[src/rtl/freq_sweep.sv]
// freq_sweep: stepped frequency sweeper for a downstream tone generator.
// A start request captures the sweep parameters, then the block walks
// freq from f_start towards f_stop in f_step increments, holding each
// value for a programmable dwell. A pass either ends (done pulse) or
// restarts from f_start (wrap pulse) depending on the captured cont bit.
// All outputs are registered; the block has a single clock and a
// synchronous active-low reset.

module freq_sweep #(
    parameter int FREQ_W  = 12,
    parameter int DWELL_W = 16
) (
    input  logic               clk,
    input  logic               rst_n,
    input  logic               start,
    input  logic               abort,
    input  logic               cont,
    input  logic [FREQ_W-1:0]  f_start,
    input  logic [FREQ_W-1:0]  f_stop,
    input  logic [FREQ_W-1:0]  f_step,
    input  logic [DWELL_W-1:0] dwell,
    output logic [FREQ_W-1:0]  freq,
    output logic               en,
    output logic               busy,
    output logic               wrap,
    output logic               done
);

    localparam logic [FREQ_W-1:0]  ZERO_F = {FREQ_W{1'b0}};
    localparam logic [FREQ_W-1:0]  ONE_F  = {{(FREQ_W-1){1'b0}}, 1'b1};
    localparam logic [DWELL_W-1:0] ZERO_D = {DWELL_W{1'b0}};
    localparam logic [DWELL_W-1:0] ONE_D  = {{(DWELL_W-1){1'b0}}, 1'b1};

    typedef enum logic [0:0] {
        IDLE = 1'b0,
        RUN  = 1'b1
    } state_t;

    state_t              state_r;
    logic [FREQ_W-1:0]   f_start_r;
    logic [FREQ_W-1:0]   f_stop_r;
    logic [FREQ_W-1:0]   f_step_r;   // already forced to >= 1
    logic [DWELL_W-1:0]  dwell_r;    // already forced to >= 1
    logic                cont_r;
    logic                dir_up_r;
    logic [DWELL_W-1:0]  cnt_r;      // cycles left at the current value, minus one

    logic [FREQ_W-1:0]   step_eff_s;
    logic [DWELL_W-1:0]  dwell_eff_s;
    logic                dir_up_s;
    logic [FREQ_W-1:0]   next_freq_s;
    logic                at_stop_s;
    logic                dwell_end_s;

    // Next sweep value: one step towards f_stop, computed one bit wider so
    // that carry/borrow out of the word is visible; anything that passes
    // f_stop or leaves the word range lands exactly on f_stop.
    function automatic logic [FREQ_W-1:0] step_toward(
        input logic [FREQ_W-1:0] cur,
        input logic [FREQ_W-1:0] step,
        input logic [FREQ_W-1:0] stop,
        input logic              up
    );
        logic [FREQ_W:0]   wide;
        logic [FREQ_W-1:0] result;
        if (up) begin
            wide = {1'b0, cur} + {1'b0, step};
            if (wide[FREQ_W] || (wide[FREQ_W-1:0] > stop)) begin
                result = stop;
            end else begin
                result = wide[FREQ_W-1:0];
            end
        end else begin
            wide = {1'b0, cur} - {1'b0, step};
            if (wide[FREQ_W] || (wide[FREQ_W-1:0] < stop)) begin
                result = stop;
            end else begin
                result = wide[FREQ_W-1:0];
            end
        end
        return result;
    endfunction

    // Sanitise the live inputs at capture time and evaluate the step logic
    // from the captured parameters.
    always_comb begin
        step_eff_s  = f_step;
        dwell_eff_s = dwell;
        dir_up_s    = 1'b0;
        if (f_step == ZERO_F) begin
            step_eff_s = ONE_F;
        end else begin
            step_eff_s = f_step;
        end
        if (dwell == ZERO_D) begin
            dwell_eff_s = ONE_D;
        end else begin
            dwell_eff_s = dwell;
        end
        if (f_stop >= f_start) begin
            dir_up_s = 1'b1;
        end else begin
            dir_up_s = 1'b0;
        end
        next_freq_s = step_toward(freq, f_step_r, f_stop_r, dir_up_r);
        at_stop_s   = (freq == f_stop_r);
        dwell_end_s = (cnt_r == ZERO_D);
    end

    // Sweep FSM with registered outputs; wrap/done are single-cycle pulses
    // and abort has priority over every end-of-dwell action.
    always_ff @(posedge clk) begin
        if (!rst_n) begin
            state_r   <= IDLE;
            f_start_r <= ZERO_F;
            f_stop_r  <= ZERO_F;
            f_step_r  <= ZERO_F;
            dwell_r   <= ZERO_D;
            cont_r    <= 1'b0;
            dir_up_r  <= 1'b0;
            cnt_r     <= ZERO_D;
            freq      <= ZERO_F;
            en        <= 1'b0;
            busy      <= 1'b0;
            wrap      <= 1'b0;
            done      <= 1'b0;
        end else begin
            wrap <= 1'b0;
            done <= 1'b0;
            case (state_r)
                IDLE: begin
                    if (start && !abort) begin
                        f_start_r <= f_start;
                        f_stop_r  <= f_stop;
                        f_step_r  <= step_eff_s;
                        dwell_r   <= dwell_eff_s;
                        cont_r    <= cont;
                        dir_up_r  <= dir_up_s;
                        cnt_r     <= dwell_eff_s - ONE_D;
                        freq      <= f_start;
                        en        <= 1'b1;
                        busy      <= 1'b1;
                        state_r   <= RUN;
                    end else begin
                        freq    <= ZERO_F;
                        en      <= 1'b0;
                        busy    <= 1'b0;
                        cnt_r   <= ZERO_D;
                        state_r <= IDLE;
                    end
                end
                RUN: begin
                    if (abort) begin
                        freq    <= ZERO_F;
                        en      <= 1'b0;
                        busy    <= 1'b0;
                        cnt_r   <= ZERO_D;
                        done    <= 1'b1;
                        state_r <= IDLE;
                    end else if (!dwell_end_s) begin
                        cnt_r <= cnt_r - ONE_D;
                    end else if (at_stop_s) begin
                        if (cont_r) begin
                            freq  <= f_start_r;
                            cnt_r <= dwell_r - ONE_D;
                            wrap  <= 1'b1;
                        end else begin
                            freq    <= ZERO_F;
                            en      <= 1'b0;
                            busy    <= 1'b0;
                            cnt_r   <= ZERO_D;
                            done    <= 1'b1;
                            state_r <= IDLE;
                        end
                    end else begin
                        freq  <= next_freq_s;
                        cnt_r <= dwell_r - ONE_D;
                    end
                end
                default: begin
                    freq    <= ZERO_F;
                    en      <= 1'b0;
                    busy    <= 1'b0;
                    cnt_r   <= ZERO_D;
                    state_r <= IDLE;
                end
            endcase
        end
    end

endmodule

[config.mk]
export PLATFORM = asap7
export DESIGN_NAME = freq_sweep
export DESIGN_NICKNAME = d
export VERILOG_FILES = /design/src/rtl/freq_sweep.sv
export SDC_FILE = /design/constraint.sdc
export NUM_CORES = 1
export LEC_CHECK = 0
export ABC_CLOCK_PERIOD_IN_PS = 845
export BUFFER_PORTS_ARGS = -buffer_cell BUFx2_ASAP7_75t_R
export CORE_UTILIZATION = 60
export CORNER = TC
export DETAILED_ROUTE_END_ITERATION = 12
export PLACE_DENSITY_LB_ADDON = 0.05
export SLEW_MARGIN = 20
export SYNTH_ARGS = -nofsm -noshare
export SYNTH_HDL_FRONTEND = slang
export SYNTH_SLANG_ARGS = --single-unit
[constraint.sdc]
# times in ps, capacitances in fF
create_clock -name clk -period 845 [get_ports clk]
set_input_delay 0 -clock clk [delete_from_list [all_inputs] [get_ports clk]]
set_output_delay 0 -clock clk [all_outputs]
set_load 2 [all_outputs]
After elaboration in Yosys (flattened, before gate mapping) --
Cells that the tools add are included.
Storage, ports and cells: flip-flop bits (word level) 86, bits of input ports 57, output and inout bits 16, logic and storage cells 72
Cells by class: add/sub/neg operators 5, order comparisons 3, equal/unequal tests 4, muxes and demuxes 33, bitwise operators 4, reductions and logical operators 11
Operators by type and width (number):
- $mux W12 | 9
- $mux W16 | 6
- $sub A16 B1 Y16 const B | 3
- $logic_not A16 Y1 | 2
- $pmux W16 S2 | 1
- $pmux W12 S2 | 1
- $mux W1 | 14
- $add A12 B12 Y13 | 1
- $sub A12 B12 Y13 | 1
- $eq A12 B12 Y1 | 1
- $ge A12 B12 Y1 | 1
- $gt A12 B12 Y1 | 1
- $logic_not A12 Y1 | 1
- $lt A12 B12 Y1 | 1
- $ne A3 B2 Y1 const B | 2
- $reduce_or A5 Y1 | 1
- $not A1 Y1 | 4
- $pmux W1 S2 | 2
- $reduce_and A2 Y1 | 2
- $ne A3 B3 Y1 const B | 1
- $reduce_and A3 Y1 | 1
- $logic_or A1 B1 Y1 | 2
- $logic_and A1 B1 Y1 | 1
- $logic_not A1 Y1 | 1

Depth between registers and ports, before layout --
Gate-level depths: netlist of run 1.
depth in word-level cells 9, gate-level depth with buffers 17

Least setup slack after synthesis of run 1 --
Ideal clock, no wire load.
kind register to register, start reg f_step_r[2], end reg freq[2], library setup time 21.3 ps, data arrival time 611.4 ps, data required time 823.7 ps, setup slack 212.4 ps, stages on the path, launching flop included 17, period minus slack after synthesis 632.6 ps, cells stage by stage DFFHQNx1 OA222x2 NOR3x1 AO211x2 NAND2x1 MAJx2 MAJx2 FAx1 XNOR2x2 OR3x1 OR4x1 OR3x1 OA21x2 BUFx6f OA21x2 AO222x2 AOI211x1
On the way: word-level cells in the longest chain between the ends 9, elaborated cells on any way between the ends 13, those cells by class add/sub (2); order compare (2); mux (7); reduce/logical (2)
RTL lines:
- start: declaration | line 42 | logic [FREQ_W-1:0] f_step_r;
- start signal: assignment | line 135 | f_step_r <= step_eff_s;
- $sub A12 B12 Y13 or $add A12 B12 Y13 (tied branches) | line 74, 67
- $lt A12 B12 Y1 or $gt A12 B12 Y1 (tied branches) | line 75, 68
- $logic_or A1 B1 Y1 (on tied branches) | line 75, 68
- $mux W12 (on tied branches) | line 75, 68
- $mux W12 * | line 66 | if (up) begin
- $mux W12 * | line 162 | end else if (at_stop_s) begin
- $mux W12 * | line 160 | end else if (!dwell_end_s) begin
- $mux W12 * | line 153 | if (abort) begin
- $pmux W12 S2 * | line 130 | case (state_r)
- end signal: assignment | line 140 | freq <= f_start;
- end signal: assignment | line 164 | freq <= f_start_r;
- end signal: assignment | line 176 | freq <= next_freq_s;
- end: declaration | line 22 | output logic [FREQ_W-1:0] freq,
Mark *: on every way between the ends. The rest lies on a longest branch, timed or not. The select of a mux whose other input is x is not followed. A chain may end at the register's enable or synchronous reset.

Final worst setup path of run 1 --
start reg freq[3], end reg freq[9]
On the way: word-level cells in the longest chain between the ends 9, elaborated cells on any way between the ends 14, those cells by class add/sub (2); order compare (2); eq/ne (1); mux (7); reduce/logical (2)
RTL lines (line):
- $sub A12 B12 Y13 or $add A12 B12 Y13 (tied branches) | 74, 67
- $lt A12 B12 Y1 or $gt A12 B12 Y1 (tied branches) | 75, 68
- $logic_or A1 B1 Y1 (on tied branches) | 75, 68
- $mux W12 (on tied branches) | 75, 68
- $mux W12 | 66
- $mux W12 * | 162
- $mux W12 * | 160
- $mux W12 * | 153
- $pmux W12 S2 * | 130
Marks and branches as above.

==> results of run 1 <==
-- how the worst min path moves through the flow --
stage,slack [ps],cells past startpoint,endpoint,startpoint
6_report,2,4,freq[7]$_SDFFE_PN0P_,f_start[7]
5_1_grt,0.05,4,cont_r$_SDFFE_PN0P_,cont
4_1_cts,0.06,4,dwell_r[8]$_SDFFE_PN0P_,dwell[8]
3_5_place_dp,31,3,freq[0]$_SDFFE_PN0P_,f_start[0]
3_3_place_gp,31,3,freq[0]$_SDFFE_PN0P_,f_start[0]
2_1_floorplan,7,2,freq[0]$_SDFFE_PN0P_,f_start[0]
-- power breakdown --
group	leakage [nW]	switching, W	internal, W
clock network	2.78	0.0000474	0.0000427
logic	91.1	0.000102	0.000111
registers	19.2	0.0000141	0.000130
total	113	0.000164	0.000284
-- what timing repair did --
action / 4_1_cts / 5_1_grt
setup buffers: 0 / 0
hold buffers: 120 / 6
endpoints found under the hold margin: 73 / 8
-- stage by stage --
step | setup slack (ps) | instance area [um^2]
floorplan | 212.4 | 113.4
global placement | 181.7 | 116.8
detailed placement | 164.7 | 116.8
CTS | 162.4 | 128.1
global route | 137.7 | 129.1
finish | 151.1 | 129.1
-- critical path, stage by stage (launching register included) --
cell	delay (ps)
DFFHQNx1	91
XOR2x2	58
AND2x2	32
AO211x2	37
NAND2x1	16
MAJx2	32
MAJx2	31
FAx1	113
XNOR2x2	47
OR3x1	29
OR4x1	40
OR3x1	33
OA21x2	25
OR5x1	52
NAND3x1	20
OA21x2	23
-- cell usage in the layout (no fill, tap or decap), types with 6 or more instances in the layout --
cell type / n
DFFHQNx1: 86
BUFx4: 9
AO221x1: 13
AOI21x1: 16
AO211x2: 11
AND4x1: 18
OR2x2: 34
OA31x2: 7
AOI211x1: 11
AO22x1: 15
NOR2x1: 28
BUFx2: 198
AND2x2: 48
XNOR2x2: 60
OR3x1: 29
AND3x1: 34
MAJx2: 13
XNOR2x1: 6
AO21x1: 42
XOR2x2: 14
NAND2x1: 74
OA21x2: 63
OA211x2: 74
OAI21x1: 13
NAND3x1: 8
OR4x1: 16
INVx1: 60
-- state kept, by name, indices dropped and copies added, names as in the netlist, 12 cells and up --
register and cells:
cnt_r 16, dwell_r 16, f_start_r 12, freq 12, f_stop_r 12, f_step_r 12
-- cells by family after synthesis --
logic type / after synthesis
DFF: 86
and+or+nand+nor: 305
adders and majority gates: 18
AOI/OAI and AO/OA: 291
buffers and inverters: 123
xor gates and xnor gates: 80
-- final cells by class --
cell class                 count  area, um^2  area share (%)
multi-input combinational    694       80.29           62.20
timing repair buffer         202       15.19           11.77
inverter                      67       3.062           2.372
clock inverter                 3      0.7436          0.5761
tap                          100       2.916           2.259
sequential                    86       25.08           19.43
clock buffer                  13       1.793           1.389
-- layer usage --
layer | vias up | global-route usage, %
M3 | 552 | 29.21
M5 | 0 | 3.535
M4 | 82 | 2.283
M7 | - | 0
M6 | 0 | 0
M1 | 3549 | -
M2 | 5050 | 28.34
==> impl_metrics.py, run 1 <==
metrics = {
    "run_status": {
        "status": "complete, no violations",
    },
    "timing": {
        "final-hold-violation-count": 0,
        "maxSlewHeadroom_pct": 37.04,
        "clock.fmax_mhz": 1441,
        "fin_crit_ps": 693.9,
        "maxSlewViolCount": 0,
        "tightest_slew_ps": 201.5,
        "period_share_pct": 82.12,
        "whs_ps": 2.090,
        "setup_viol": 0,
        "skew_ps": 4.894,
        "rsz0062_at_grt": "no",
        "finalSetupTns_ps": 0,
    },
    "critical_path": {
        "r2r_slack_ps": 151,
        "crit_fanout": 10,
        "rr_startpoint": "freq[3]$_SDFFE_PN0P_",
        "crit_path_end": "freq[9]$_SDFFE_PN0P_",
        "startpoint": "freq[3]$_SDFFE_PN0P_",
        "cp.arrival_ps": 749,
        "required_ps": 900,
        "r2r_end": "freq[9]$_SDFFE_PN0P_",
        "r2r_cells": 15,
        "cp-end-kind": "register",
        "crit_path_start_kind": "register",
        "crit_type": "reg -> reg",
    },
    "detailed_routing": {
        "wl_m2_um": 950,
        "first_pass_iters": 5,
        "wl_per_cell_um": 2.342,
        "antenna_left": 0,
        "vias": 9233,
        "top_layer_used": "M5",
        "dr.first_iter.drc_count": 330,
        "m3_length_mm": 1.439,
        "routed_wl_mm": 2.729,
        "m4_length_um": 245,
        "vias_per_cell": 7.925,
        "route.detailed.drc": 0,
    },
    "floorplan": {
        "start_util_pct": 61.27,
        "die_h_um": 15.75,
        "pin_count": 73,
        "die_area_um2": 248.1,
        "fp.dieW_um": 15.75,
        "rows": 50,
        "core-area_um2": 185.2,
    },
    "clock_network": {
        "h-tree-depth": 3,
        "post_cts_resized": 0,
        "cts_tree": "done",
        "clk_latency_ps": 68,
        "cts-buffers-inserted": 9,
        "clockBufferDepth": 2,
        "cts_root_buf": "BUFx4",
        "clk_pin_slew_worst_paths_ps": 28,
        "clock-sinks": 86,
    },
    "layout": {
        "diodes": 0,
        "final_cells": 1165,
        "drive_gt1_share_pct": 53.52,
        "final_util_pct": 69.71,
        "area_delta_synth_final_pct": 13.78,
        "fillers": 991,
        "final_nets": 1121,
    },
    "power_and_ir_drop": {
        "finalPower_w": 0.0004474,
        "powerDensity_nw_per_um2": 3466,
        "vdd.ir_drop.worst_mv": 1.412,
        "p_leak_nw": 113.1,
    },
    "synth": {
        "synth_area_leader_cell": "DFFHQNx1",
        "syn-mean-instance-area_um2": 0.1256,
        "synthesis.instances": 903,
        "synth-seq-cells": 86,
        "async_flop_share_pct": 0,
        "synth.distinct_cells": 54,
        "yosys.area.top_type_share_pct": 22.11,
        "synth_area_leaders": "DFFHQNx1 (22%), XNOR2x2 (8.5%), OA211x2 (7.6%)",
        "synth_most_common_cell": "DFFHQNx1",
        "synth_adder_area_share_pct": 2.352,
        "yosysWarnings": 1,
        "synth_comb_area_leader": "compound AO/OA/AOI/OAI gates",
        "synth_flop_cell": "DFFHQNx1",
        "synthXorXnorAreaFrac_pct": 11.39,
        "synth_compound_area_share_pct": 31.87,
        "synth_fp_nets": 964,
        "synth_area_um2": 113.4,
        "synth-seq-area-share_pct": 22.11,
        "yosys.area_share.simple_pct": 25.16,
        "yosys-top-cells-count": "DFFHQNx1 (86), NAND2x1 (74), OA211x2 (74), OA21x2 (63)",
    },
    "worst_hold_path": {
        "min_path_type": "in -> reg",
    },
    "placed_design": {
        "post-place-cells": 1021,
        "portBuffers": 72,
        "globalplace.congestion": 0.6470,
        "hpwl_mm": 2.003,
    },
    "global_routing": {
        "grtUsageTotal_pct": 13.19,
        "grt_pass1_wl_mm": 4.170,
        "gr-total-overflow": 0,
        "grt_max_degree": 78,
        "grt_pass1_vias": 8430,
    },
    "flow_run": {
        "maxCapViolCount": 0,
    },
}
Note: power is estimated with default switching activity, not from simulation.
==> inputs of run 2 (changes only) <==
- ABC_AREA: default -> 1
- ABC_CLOCK_PERIOD_IN_PS: 845 -> 630
- CORE_UTILIZATION: 60 -> 56
- clock period: 845 -> 630 ps (I/O delays scaled with it)
==> impl_metrics.py, run 2 <==
metrics = {
    "detailed_routing": {
        "wl_per_cell_um": 1.999,
        "vias": 9921,
        "dr.first_iter.drc_count": 131,
        "first_pass_iters": 4,
        "route.detailed.drc": 0,
        "m3_length_mm": 1.435,
        "vias_per_cell": 7.011,
        "routed_wl_mm": 2.829,
        "wl_m2_mm": 1.063,
        "antenna_left": 0,
        "m4_length_um": 229,
        "top_layer_used": "M5",
    },
    "critical_path": {
        "startpoint": "freq[0]$_SDFFE_PN0P_",
        "cp.arrival_ps": 669,
        "cp-end-kind": "register",
        "crit_path_start_kind": "register",
        "crit_type": "reg -> reg",
        "crit_fanout": 9,
        "rr_startpoint": "freq[0]$_SDFFE_PN0P_",
        "required_ps": 694,
    },
    "layout": {
        "area_delta_synth_final_pct": 15.63,
        "fin_area_um2": 142.3,
        "drive_gt1_share_pct": 39.86,
        "final_common_cell": "BUFx2",
        "diodes": 0,
        "final_cells": 1415,
        "largestRegisters": "cnt_r (16), dwell_r (16)",
        "final_cell_mix": "BUFx2 (228), INVx1 (156), NAND2x1 (112), AOI21x1 (112), NOR2x1 (97)",
        "final_nets": 1363,
    },
    "placed_design": {
        "portBuffers": 72,
        "globalplace.congestion": 0.6228,
        "pre_cts_ws_ps": -7.396,
        "place_area_um2": 128.3,
        "hpwl_mm": 2.088,
        "post-place-cells": 1238,
    },
    "global_routing": {
        "gr-total-overflow": 0,
        "grtUsageTotal_pct": 12.35,
        "grt_max_degree": 63,
        "grt_pass1_wl_mm": 4.484,
        "grt_pass1_vias": 9132,
    },
    "power_and_ir_drop": {
        "powerDensity_nw_per_um2": 4570,
        "vdd.ir_drop.worst_mv": 1.586,
        "p_leak_nw": 124.5,
        "finalPower_w": 0.0006503,
    },
    "synth": {
        "synth-seq-cells": 86,
        "yosys-top-cells-count": "INVx1 (157), AOI21x1 (112), NAND2x1 (112), NOR2x1 (97)",
        "async_flop_share_pct": 0,
        "yosys.area.top_type_share_pct": 20.38,
        "synth-seq-area-share_pct": 20.38,
        "synth_area_leaders": "DFFHQNx1 (20%), AOI21x1 (11%), NAND2x1 (8.0%)",
        "syn-mean-instance-area_um2": 0.1126,
        "yosysWarnings": 1,
        "synth.distinct_cells": 42,
        "synth_most_common_cell": "INVx1",
        "synth_area_um2": 123.0,
        "synthesis.instances": 1093,
        "synth_area_leader_cell": "DFFHQNx1",
        "synth_flop_cell": "DFFHQNx1",
        "synth_fp_nets": 1154,
    },
    "worst_hold_path": {
        "min_path_type": "in -> reg",
        "min_from": "f_step[1]",
    },
    "timing": {
        "period_share_pct": 96.14,
        "maxSlewViolCount": 0,
        "setup_viol": 0,
        "fin_crit_ps": 605.7,
        "maxSlewHeadroom_pct": 39.46,
        "final-hold-violation-count": 0,
        "skew_ps": 5.397,
        "finalSetupTns_ps": 0,
        "clock.fmax_mhz": 1651,
        "tightest_slew_ps": 193.7,
        "fin_ws_ps": 24.33,
    },
    "clock_network": {
        "cts_root_buf": "BUFx4",
        "cts_tree": "done",
        "clk_pin_slew_worst_paths_ps": 30,
        "clock-sinks": 86,
        "h-tree-depth": 3,
        "cts-buffers-inserted": 9,
        "clockBufferDepth": 2,
        "clk_latency_ps": 67,
    },
    "floorplan": {
        "die_h_um": 16.82,
        "die_area_um2": 283.0,
        "fp.dieW_um": 16.82,
        "start_util_pct": 57.04,
        "rows": 54,
        "core-area_um2": 215.7,
        "pin_count": 73,
    },
    "flow_run": {
        "maxCapViolCount": 0,
    },
    "run_status": {
        "status": "complete, no violations",
    },
}
[run 2: worst paths after layout]
kind                                                 end  slack [ps]  cells after the start
worst max-delay path                freq[7]$_SDFFE_PN0P_          24                     19
worst min-delay path            f_step_r[1]$_SDFFE_PN0P_           4                      5
worst max register to register      freq[7]$_SDFFE_PN0P_          24                     19
worst min register to register   dwell_r[2]$_SDFFE_PN0P_          59                      1
[run 2: cell families after synthesis]
family	synth area share (%)
compound gates	32.82
simple gates	26.98
buf+inv	10.58
flops	20.38
xor+xnor	7.821
fa+ha+maj	1.410
[run 2: final cells by class]
| cell class | instances | area [um^2] |
|---|---|---|
| multi-input cells | 777 | 84.94 |
| fillers | 1302 | 73.45 |
| flip-flops and latches | 86 | 25.14 |
| repair buffers | 258 | 19.36 |
| inverters | 170 | 7.669 |
| well taps | 108 | 3.149 |
| clock buffers | 11 | 1.560 |
| clock inverters | 5 | 0.4520 |
[run 2: repair_timing]
item / 4_1_cts / 5_1_grt
gates resized for setup: 0 / 4
endpoints found under the hold margin: 77 / 0
pin swaps: 0 / 1
endpoints found under the setup margin: 9 / 10
setup buffers: 1 / 4
hold buffers: 156 / 0
[run 2: power by group]
part | leakage, nW | internal (W) | switching [W] | total (W)
Sequential | 19.4 | 0.000174 | 0.0000134 | 0.000187
Clock | 2.63 | 0.0000524 | 0.0000630 | 0.000115
Combinational | 102 | 0.000146 | 0.000202 | 0.000347
Total | 124 | 0.000372 | 0.000278 | 0.000650
[run 2: layer usage]
metal  global-route usage [%]  up-vias
M7                          0        -
M6                          0        0
M5                      3.328        0
M4                      1.780       76
M3                      25.96      507
M2                      28.54     5377
M1                          -     3961
[run 2: through the flow]
stage,util [%],hold slack [ps]
floorplan,-,10.20
global placement,59.49,28.43
detailed placement,59.49,28.16
CTS,65.73,0.3294
global route,65.95,0.09421
finish,65.95,3.602
[run 2: worst max-delay path: stages (launching register included)]
cell,delay [ps]
DFFHQNx2,79
INVx1,23
NOR2x1,17
FAx1,49
FAx1,42
OR3x2,52
NOR2x1,21
OAI21x1,27
NAND2x2,21
NAND2x1,16
NAND2x1,22
XOR2x2,33
AOI21x1,20
AOI21x1,14
AOI21x1,59
NAND2x1,33
NAND2x1,25
AOI21x1,14
OAI21x1,16
AOI21x1,11
==> inputs of run 3 (changes only) <==
==> constraint.sdc (replaced) <==
# times in ps, capacitances in fF
create_clock -name clk -period 630 [get_ports clk]
set_input_delay 31.5 -clock clk [delete_from_list [all_inputs] [get_ports clk]]
set_output_delay 31.5 -clock clk [all_outputs]
set_load 2 [all_outputs]
==> impl_metrics.py, run 3 (synthesis results as in run 2) <==
metrics = {
    "clock_network": {
        "h-tree-depth": 3,
        "cts_root_buf": "BUFx4",
        "cts_tree": "done",
        "clockBufferDepth": 2,
        "clk_latency_ps": 68,
        "clk_pin_slew_worst_paths_ps": 29,
        "cts-buffers-inserted": 9,
        "clock-sinks": 86,
    },
    "placed_design": {
        "portBuffers": 72,
        "post-place-cells": 1239,
        "hpwl_mm": 2.119,
        "globalplace.congestion": 0.6181,
        "pre_cts_ws_ps": -1.851,
    },
    "floorplan": {
        "die_h_um": 16.82,
        "start_util_pct": 57.04,
        "core-area_um2": 215.7,
        "pin_count": 73,
        "rows": 54,
        "fp.dieW_um": 16.82,
        "die_area_um2": 283.0,
    },
    "critical_path": {
        "r2r_end": "freq[6]$_SDFFE_PN0P_",
        "cp.arrival_ps": 659,
        "crit_fanout": 10,
        "r2r_cells": 24,
        "rr_startpoint": "freq[5]$_SDFFE_PN0P_",
        "r2r_slack_ps": 25,
        "path_cells": "XOR2x2 -> NAND2x2 -> OAI21x1 -> INVx1 -> AO21x1 -> AND3x1 -> AO21x1 -> MAJx2 -> FAx1 -> BUFx3 -> AND2x2 -> NOR2x1 -> INVx1 -> AOI21x1 -> NAND3x1 -> NOR2x1 -> INVx1 -> OAI21x1 -> BUFx6f -> AOI21x1 -> OAI21x1 -> AOI21x1 -> OAI21x1 -> AOI21x1",
        "required_ps": 684,
        "startpoint": "freq[5]$_SDFFE_PN0P_",
        "crit_path_start_kind": "register",
        "cp-end-kind": "register",
        "cpMaxStageDelayCell": "DFFHQNx2",
        "crit_type": "reg -> reg",
        "max_stage_delay_ps": 76,
        "crit_path_end": "freq[6]$_SDFFE_PN0P_",
    },
    "layout": {
        "final_cells": 1332,
        "diodes": 0,
        "final_nets": 1280,
        "final_common_cell": "INVx1",
        "final_cell_mix": "INVx1 (156), BUFx2 (138), NAND2x1 (112), AOI21x1 (112), NOR2x1 (97)",
        "largestRegisters": "cnt_r (16), dwell_r (16)",
        "area_delta_synth_final_pct": 10.83,
        "drive_gt1_share_pct": 35.70,
    },
    "detailed_routing": {
        "m4_length_um": 197,
        "m3_length_mm": 1.393,
        "first_pass_iters": 4,
        "antenna_left": 0,
        "routed_wl_mm": 2.745,
        "route.detailed.drc": 0,
        "dr.first_iter.drc_count": 120,
        "wl_per_cell_um": 2.061,
        "vias_per_cell": 7.053,
        "vias": 9395,
        "wl_m2_mm": 1.068,
    },
    "timing": {
        "fin_crit_ps": 604.7,
        "maxSlewViolCount": 0,
        "setup_viol": 0,
        "skew_ps": 5.381,
        "maxSlewHeadroom_pct": 33.28,
        "fin_ws_ps": 25.26,
        "final-hold-violation-count": 0,
        "period_share_pct": 95.99,
        "tightest_slew_ps": 213.5,
        "clock.fmax_mhz": 1654,
    },
    "power_and_ir_drop": {
        "vdd.ir_drop.worst_mv": 1.489,
        "p_leak_nw": 117.8,
        "powerDensity_nw_per_um2": 4720,
    },
    "flow_run": {
        "maxCapViolCount": 0,
    },
    "worst_hold_path": {
        "min_path_type": "in -> reg",
    },
    "global_routing": {
        "gr-total-overflow": 0,
        "grt_max_degree": 63,
        "grt_pass1_vias": 8559,
        "grtUsageTotal_pct": 11.76,
        "grt_pass1_wl_mm": 4.233,
    },
    "run_status": {
        "status": "complete, no violations",
    },
}
## run 3: changes by cell type in the layout (fill, tap and decap cells not counted)
cell,before,now
BUFx2,228,138
DFFHQNx2,4,3
BUFx3,28,34
BUFx6f,2,3
DFFHQNx1,82,83
## run 3: how the worst min path moves through the flow
| stage | end | cells after the start | slack, ps | startpoint |
|---|---|---|---|---|
| floorplan | dwell_r[6]$_SDFFE_PN0P_ | 2 | 42 | dwell[6] |
| CTS | dwell_r[3]$_SDFFE_PN0P_ | 3 | 0.04 | dwell[3] |
| finish | dwell_r[6]$_SDFFE_PN0P_ | 4 | 3 | dwell[6] |
| global route | dwell_r[10]$_SDFFE_PN0P_ | 3 | 0.01 | dwell[10] |
| detailed placement | cont_r$_SDFFE_PN0P_ | 2 | 60 | cont |
| global placement | cont_r$_SDFFE_PN0P_ | 2 | 60 | cont |
## run 3: repair_timing
action | in CTS | in global routing
gates resized for setup | 0 | 3
setup endpoints to repair | 8 | 10
hold buffers | 49 | 17
setup buffers | 2 | 9
pin swaps | 0 | 2
hold endpoints to repair | 48 | 17
## run 3: final cells by class
type / count / area, um^2
Multi-Input combinational cell: 777 / 84.94
Clock buffer: 11 / 1.560
Tap cell: 108 / 3.149
Timing Repair Buffer: 175 / 13.47
Inverter: 170 / 7.669
Clock inverter: 5 / 0.4520
Fill cell: 1247 / 79.36
Sequential cell: 86 / 25.12
## run 3: critical path: cells and delay by family, from the launching register on
family / cells / cell delay (ps)
AOI/OAI and AO/OA: 10 / 173
and+or+nand+nor: 6 / 115
buffers and inverters: 5 / 106
DFF: 1 / 76
adders and majority gates: 2 / 68
xor gates and xnor gates: 1 / 47
## run 3: through the flow
step,setup TNS [ps],hold WS (ps),total power [W],util [%],cell area [um^2]
after floorplan,0,41.70,0.0004806,-,123.0
after global placement,0,59.99,0.0005179,59.53,128.4
after detailed placement,-6.731,60.35,0.0005195,59.53,128.4
after CTS,0,0.04127,0.0006352,62.20,134.2
after global routing,-3.476,0.01175,0.0006660,63.21,136.4
final,0,2.852,0.0006436,63.21,136.4
## run 3: power breakdown
| part | switching, W | total [W] | internal, W |
|---|---|---|---|
| combinational | 0.000199 | 0.000341 | 0.000142 |
| clock | 0.0000632 | 0.000116 | 0.0000524 |
| sequential | 0.0000133 | 0.000187 | 0.000174 |
## run 3: metal layers
| layer | vias up | part of all wire, % | global-route usage [%] |
|---|---|---|---|
| M1 | 3795 | - | - |
| M2 | 5086 | 39 | 27.20 |
| M3 | 433 | 51 | 24.61 |
| M4 | 81 | 7.2 | 2.086 |
| M5 | 0 | 3.1 | 2.823 |
| M6 | 0 | 0 | 0 |
| M7 | - | 0 | 0 |
